### src/rtl/stb_dcache_wr_responder.sv
// Store-buffer drain responder: merges one buffered store into a word array after a
// fixed write latency and acks it; a separate non-stalling port serves LSU loads.
module stb_dcache_wr_responder #(
    parameter int unsigned ADDR_WIDTH     = 32,
    parameter int unsigned DATA_WIDTH     = 32,
    parameter int unsigned BYTE_SEL_WIDTH = 4,
    parameter int unsigned MEM_DEPTH      = 64,
    parameter int unsigned WR_LATENCY     = 2
) (
    input  logic                      clk,
    input  logic                      rst,
    input  logic                      stb2dcache_req,
    input  logic                      stb2dcache_w_en,
    input  logic [ADDR_WIDTH-1:0]     stb2dcache_addr,
    input  logic [DATA_WIDTH-1:0]     stb2dcache_wdata,
    input  logic [BYTE_SEL_WIDTH-1:0] stb2dcache_sel_byte,
    output logic                      dcache2stb_ack,
    output logic                      dcache_busy,
    input  logic                      lsu2dcache_rd_req,
    input  logic [ADDR_WIDTH-1:0]     lsu2dcache_rd_addr,
    output logic                      dcache2lsu_rd_valid,
    output logic [DATA_WIDTH-1:0]     dcache2lsu_rd_data
);

    localparam int unsigned IDX_W = $clog2(MEM_DEPTH);
    localparam int unsigned CNT_W = (WR_LATENCY > 1) ? $clog2(WR_LATENCY) : 1;

    typedef enum logic [1:0] {
        IDLE  = 2'd0,
        WRITE = 2'd1,
        ACK   = 2'd2
    } state_t;

    state_t                    state_q, state_d;
    logic [CNT_W-1:0]          cnt_q, cnt_d;
    logic [IDX_W-1:0]          hold_idx_q, hold_idx_d;
    logic [DATA_WIDTH-1:0]     hold_wdata_q, hold_wdata_d;
    logic [BYTE_SEL_WIDTH-1:0] hold_sel_q, hold_sel_d;
    logic                      commit_c;
    logic [DATA_WIDTH-1:0]     merged_c;
    logic [IDX_W-1:0]          rd_idx_c;
    logic                      ack_q, busy_q, rd_valid_q;
    logic [DATA_WIDTH-1:0]     rd_data_q;
    logic [DATA_WIDTH-1:0]     mem [MEM_DEPTH];
    logic                      unused_addr_bits_c;

    // Only the word-index bits of either address matter; the rest are deliberately dropped.
    assign unused_addr_bits_c = ^{stb2dcache_addr, lsu2dcache_rd_addr};
    assign rd_idx_c           = lsu2dcache_rd_addr[IDX_W+1:2];

    // State register
    always_ff @(posedge clk) begin
        if (rst) state_q <= IDLE;
        else     state_q <= state_d;
    end

    // Next-state, holding-register and commit decode
    always_comb begin
        state_d      = state_q;
        cnt_d        = cnt_q;
        hold_idx_d   = hold_idx_q;
        hold_wdata_d = hold_wdata_q;
        hold_sel_d   = hold_sel_q;
        commit_c     = 1'b0;
        case (state_q)
            IDLE: begin
                if (stb2dcache_req && stb2dcache_w_en) begin
                    hold_idx_d   = stb2dcache_addr[IDX_W+1:2];
                    hold_wdata_d = stb2dcache_wdata;
                    hold_sel_d   = stb2dcache_sel_byte;
                    cnt_d        = CNT_W'(WR_LATENCY - 1);
                    state_d      = WRITE;
                end
            end
            WRITE: begin
                if (cnt_q == '0) begin
                    commit_c = 1'b1;
                    state_d  = ACK;
                end else begin
                    cnt_d = cnt_q - CNT_W'(1);
                end
            end
            ACK:     state_d = IDLE;
            default: state_d = IDLE;
        endcase
    end

    // Byte-merge of the held store onto the current array word
    always_comb begin
        merged_c = mem[hold_idx_q];
        for (int i = 0; i < BYTE_SEL_WIDTH; i++) begin
            if (hold_sel_q[i]) merged_c[8*i +: 8] = hold_wdata_q[8*i +: 8];
        end
    end

    // Datapath and registered outputs
    always_ff @(posedge clk) begin
        if (rst) begin
            cnt_q        <= '0;
            hold_idx_q   <= '0;
            hold_wdata_q <= '0;
            hold_sel_q   <= '0;
            ack_q        <= 1'b0;
            busy_q       <= 1'b0;
            rd_valid_q   <= 1'b0;
            rd_data_q    <= '0;
        end else begin
            cnt_q        <= cnt_d;
            hold_idx_q   <= hold_idx_d;
            hold_wdata_q <= hold_wdata_d;
            hold_sel_q   <= hold_sel_d;
            ack_q        <= (state_d == ACK);
            busy_q       <= (state_d != IDLE);
            rd_valid_q   <= lsu2dcache_rd_req;
            if (lsu2dcache_rd_req) begin
                // Write-first: a same-index read in the commit cycle sees the merged word.
                rd_data_q <= (commit_c && (rd_idx_c == hold_idx_q)) ? merged_c : mem[rd_idx_c];
            end
        end
    end

    // Array write; reset suppresses a commit in the same cycle
    always_ff @(posedge clk) begin
        if (commit_c && !rst) mem[hold_idx_q] <= merged_c;
    end

    assign dcache2stb_ack      = ack_q;
    assign dcache_busy         = busy_q;
    assign dcache2lsu_rd_valid = rd_valid_q;
    assign dcache2lsu_rd_data  = rd_data_q;

endmodule

### config.mk
export PLATFORM = asap7
export DESIGN_NAME = stb_dcache_wr_responder
export DESIGN_NICKNAME = d
export VERILOG_FILES = /design/src/rtl/stb_dcache_wr_responder.sv
export SDC_FILE = /design/constraint.sdc
export NUM_CORES = 2
export LEC_CHECK = 0
export BUFFER_PORTS_ARGS = -buffer_cell BUFx2_ASAP7_75t_R
export CAP_MARGIN = 20
export CORE_MARGIN = 2
export CORE_UTILIZATION = 41
export CORNER = WC
export CTS_BUF_LIST = BUFx16f_ASAP7_75t_R
export DETAILED_ROUTE_END_ITERATION = 7
export HOLD_SLACK_MARGIN = 5.0
export PLACE_DENSITY = 0.67
export SLEW_MARGIN = 20
export SYNTH_ARGS = -nofsm -noshare
export SYNTH_HDL_FRONTEND = slang
export SYNTH_SLANG_ARGS = --single-unit
### constraint.sdc
# times in ps, capacitances in fF
create_clock -name clk -period 620 [get_ports clk]
set_input_delay 31 -clock clk [delete_from_list [all_inputs] [get_ports clk]]
set_output_delay 31 -clock clk [all_outputs]
set_load 2 [all_outputs]
# Word-level counts from Yosys, hierarchy flattened
# Memory sizes are Yosys's and may differ from the RTL's. A register that Yosys moved wholly into a read port is not among the register bits.
# Cells that the tools add are included.
dict set report op_classes {
  n_bitwise 0
  n_lt_le_gt_ge 0
  div 0
  eq_ne 3
  multipliers 0
  n_addsub 1
  reduce_logical 8
  shift 0
  muxes 16
}
# cell count
set op_table {}
lappend op_table {{$mux W8} 4}
lappend op_table {{$mux W6} 2}
lappend op_table {{$mux W1} 6}
lappend op_table {{$mux W2} 2}
lappend op_table {{$pmux W2 S2} 1}
lappend op_table {{$reduce_and A2 Y1} 2}
lappend op_table {{$reduce_bool A2 Y1} 2}
lappend op_table {{$eq A2 B1 Y1 const B} 1}
lappend op_table {{$eq A2 B2 Y1 const B} 1}
lappend op_table {{$logic_and A1 B1 Y1} 2}
lappend op_table {{$logic_not A2 Y1} 1}
lappend op_table {{$ne A2 B2 Y1 const B} 1}
lappend op_table {{$pmux W1 S2} 1}
lappend op_table {{$logic_not A1 Y1} 1}
lappend op_table {{$sub A1 B1 Y1 const B} 1}
dict set report totals {
  out_inout_bits 35
  ram_bits 2048
  latch_bits 0
  reg_bits 48
  rom_bits 0
  memories 1
  in_bits 105
}
# name words word_bits rd rd_ports_with_merged_regs write_ports line_no
set mem_list {}
lappend mem_list {mem 64 32 2 2 1 44} ;# logic [DATA_WIDTH-1:0] mem [MEM_DEPTH];

# Longest topological paths before layout
dict set report depth {
  depth_word 5
  mapped_depth 15
}

# Least setup slack after synthesis
# Ideal clock, no wire load.
dict set report synth_timing {
  path_type {reg-to-reg}
  from {register with a tool-made name}
  to {memory mem[14][9]}
  path_stages_with_launch 14
  setup_slack_ps -2.8
  required_time_ps 591.6
  path_buffers 5
  arrival_time_ps 594.4
  setup_ps 28.4
  cell_sequence {DFFHQNx1 BUFx6f BUFx3 BUFx2 BUFx2 AND2x2 AO21x1 AOI211x1 OA33x2 AOI211x1 OR3x1 OAI21x1 BUFx6f OA21x2}
}
# item line_no
set synth_lines {}
lappend synth_lines {{end, declared} 44}

==> flow_summary.toml <==
[synthesis]
synth_flop_cell = "DFFHQNx1"
synth_commonest_cells = "AO21x1, DFFHQNx1, NAND2x1"
synthDistinctLibCells = 41
synth_top_area_share_pct = 34.4
yosysMostFrequentCell = "AO21x1"
mappedNetlistArea_um2 = 1810
yosys_warnings = 1
syn-num-nets = 15604
synth.avg_cell_area_um2 = 0.117
syn_inst = 15499
ys_top_cells_by_area = "DFFHQNx1, AO21x1, OA211x2"
yosys_register_bits = 2133
ys_seq_area_share_pct = 34.4
synthArstFlopShare_pct = 0
yosysTopAreaCell = "DFFHQNx1"

[min_path]
worstHoldStart = "rst"
min_path_type = "in2reg"

[drt]
postRouteAntennaNets = 0
vias = 150378
first_pass_iters = 6
wl_per_cell_um = 3.79
drtIter0Drc = 4202
routed_wl_um = 62700
post_drt_via_cell_ratio = 9.10
drc = 0

[floorplanning]
die_height_um = 70.4
die_w_um = 70.4
dieArea_um2 = 4960
start_util_pct = 41.2
coreArea_um2 = 4390
ios = 140
num_rows = 245

[run]
maxCapViolCount = 0

[timing]
fin_crit_ps = 778
timing.setup.tns_ps = -270081
fmax_ghz = 1.29
clock_skew_ps = 29.4
max_slew.worst_pin.slew_ps = 229
setup_slack_ps = -158
period_share_pct = 125
rsz0062_at_grt = "true"
hold_viol_final = 0
slew_headroom_pct = 28.4
slew_viol_final = 0
setup_violations = 2080

[setup_path]
critical_path.max_stage_delay_ps = 149
start_kind = "flop"
path_max_fanout = 28
worstPathCellList = "BUFx5, BUFx6f, OA21x2, AO221x1, OA211x2, OR5x1, OA21x2, BUFx12f, BUFx12f, AO21x1"
crit_required_ps = 769
end_kind = "flop"
cpMaxStageDelayCell = "DFFHQNx3"
crit_type = "reg2reg"
cp.arrival_ps = 927

[clock_tree]
htreeDepth = 3
clk_pin_slew_ps = 26
numCtsBuffers = 125
clock_latency_ps = 181
cts_root_buffer = "BUFx16f"
cts_tree = "done"
cts_buffer_depth = 4
clock_sinks = 2133

[place]
dp_hpwl_um = 42700
dp_cells = 15981
port-buffer-count = 87
dpl-instance-area_um2 = 1850
place.gp.congestion = 0.640

[cells_and_area]
area_growth_pct = 6.88
fin_nets = 15789
fillers = 21735
layout-drive-gt1-share_pct = 38.0
stdcell_count = 16519
fin_area_um2 = 1930
num_antenna_cells = 0

[global_routing]
grt_pass1_vias = 121949
grtUsagem2_pct = 32.7
grt_pass1_wl_um = 85000
gr-usage-all-layers_pct = 14.4
grt_util_m4_pct = 5.79
grt-ovfl-total = 0
grt_use_m3_pct = 28.3
grt_max_degree = 61
top_usage_layer = "M2"

[status]
status = "complete, but fails checks"
violations = "setup timing"

[power]
power_density_nw_per_um2 = 4190
ir_drop_v = 0.00280
p_leak_nw = 27100
## through the flow
step	util, %	power, mW	hold slack, ps	setup WS (ps)
floorplan	-	5.16	82.9	-1.01
detailed placement	42.1	5.58	87.1	-159
global route	44.0	8.24	26.0	-155
CTS	43.9	8.03	5.88	-141
finish	44.0	8.11	34.2	-158
global placement	42.1	5.57	86.7	-160
## kinds of logic after synthesis
family                    count (synthesis)  share of synthesized area [%]
AOI/OAI and AO/OA                      5844                           33.0
and+or+nand+nor                        4725                           22.9
buffers and inverters                  2791                           9.59
DFF                                    2133                           34.4
xor gates and xnor gates                  6                         0.0532
## timing repair
item / 4_1_cts / 5_1_grt
hold buffers: 256 / 0
cloned: 15 / 4
setup buffers: 23 / 13
pin swaps: 26 / 22
gates resized for setup: 145 / 50
endpoints found under the hold margin: 72 / 0
setup endpoints to repair: 2080 / 2080
## placed cells by master, fill, tap and decap left out, types with 37 or more instances in the layout
| cell type | Yosys | layout |
|---|---|---|
| AND2x2 | 1465 | 1465 |
| AND3x1 | 92 | 91 |
| AO21x1 | 2905 | 2894 |
| AO221x1 | 158 | 158 |
| AOI211x1 | 93 | 93 |
| AOI21x1 | 85 | 85 |
| BUFx12f | 2 | 49 |
| BUFx16f | 0 | 141 |
| BUFx2 | 1327 | 808 |
| BUFx3 | 233 | 226 |
| BUFx5 | 0 | 75 |
| BUFx6f | 16 | 455 |
| DFFHQNx1 | 2133 | 2127 |
| INVx1 | 1205 | 1212 |
| INVx2 | 3 | 37 |
| NAND2x1 | 1810 | 1810 |
| NOR2x1 | 880 | 880 |
| OA211x2 | 1359 | 1359 |
| OA21x2 | 1057 | 1057 |
| OAI21x1 | 40 | 40 |
| OR2x2 | 140 | 140 |
| OR3x1 | 258 | 258 |
| OR4x1 | 53 | 52 |
## where the power goes
part           total, mW  internal [mW]  switching, mW
Sequential          3.54           3.42          0.112
Combinational       2.08          0.968           1.09
Clock               2.49           1.26           1.23
Total               8.11           5.65           2.43
## path summary, 6_finish.rpt
check           endpoint  slack [ps]  depth (start not counted)
max          mem[10][22]        -158                         10
min           state_q[1]          34                          6
max reg2reg  mem[10][22]        -158                         10
min reg2reg   mem[29][4]          98                          2
## layer usage
| metal | routed length (um) | part of all wire (%) | vias up |
|---|---|---|---|
| M1 | - | - | 52607 |
| M2 | 20000 | 32 | 82894 |
| M3 | 28700 | 46 | 13610 |
| M4 | 11300 | 18 | 1185 |
| M5 | 2360 | 3.8 | 72 |
| M6 | 106 | 0.17 | 10 |
| M7 | 86 | 0.14 | - |
## worst max-delay path: cells and delay by family, from the launching register on
kind,cells,cell delay (ps)
compound gates,5,252
flops,1,149
simple gates,1,104
buf+inv,4,198
## registers in the layout (all words and copies together) (netlist names), named ones only
register             count
hold_sel_q               4
dcache2lsu_rd_data      32
hold_idx_q               6
hold_wdata_q            32
dcache_busy              1
state_q                  2
dcache2lsu_rd_valid      1
cnt_q                    1
mem                   2048
## cell type report
class                      instances  area (um2)  share of cell area [%]
tap                              737        21.5                    1.11
timing repair buffer            1638         170                    8.81
clock buffer                     141        45.2                    2.34
multi-input combinational      10577        1010                    52.5
inverter                        1208        53.6                    2.77
sequential                      2133         622                    32.2
timing repair inverter             1      0.0875                 0.00452
clock inverter                    84        6.47                   0.335
(Power assumes the default switching activity.)
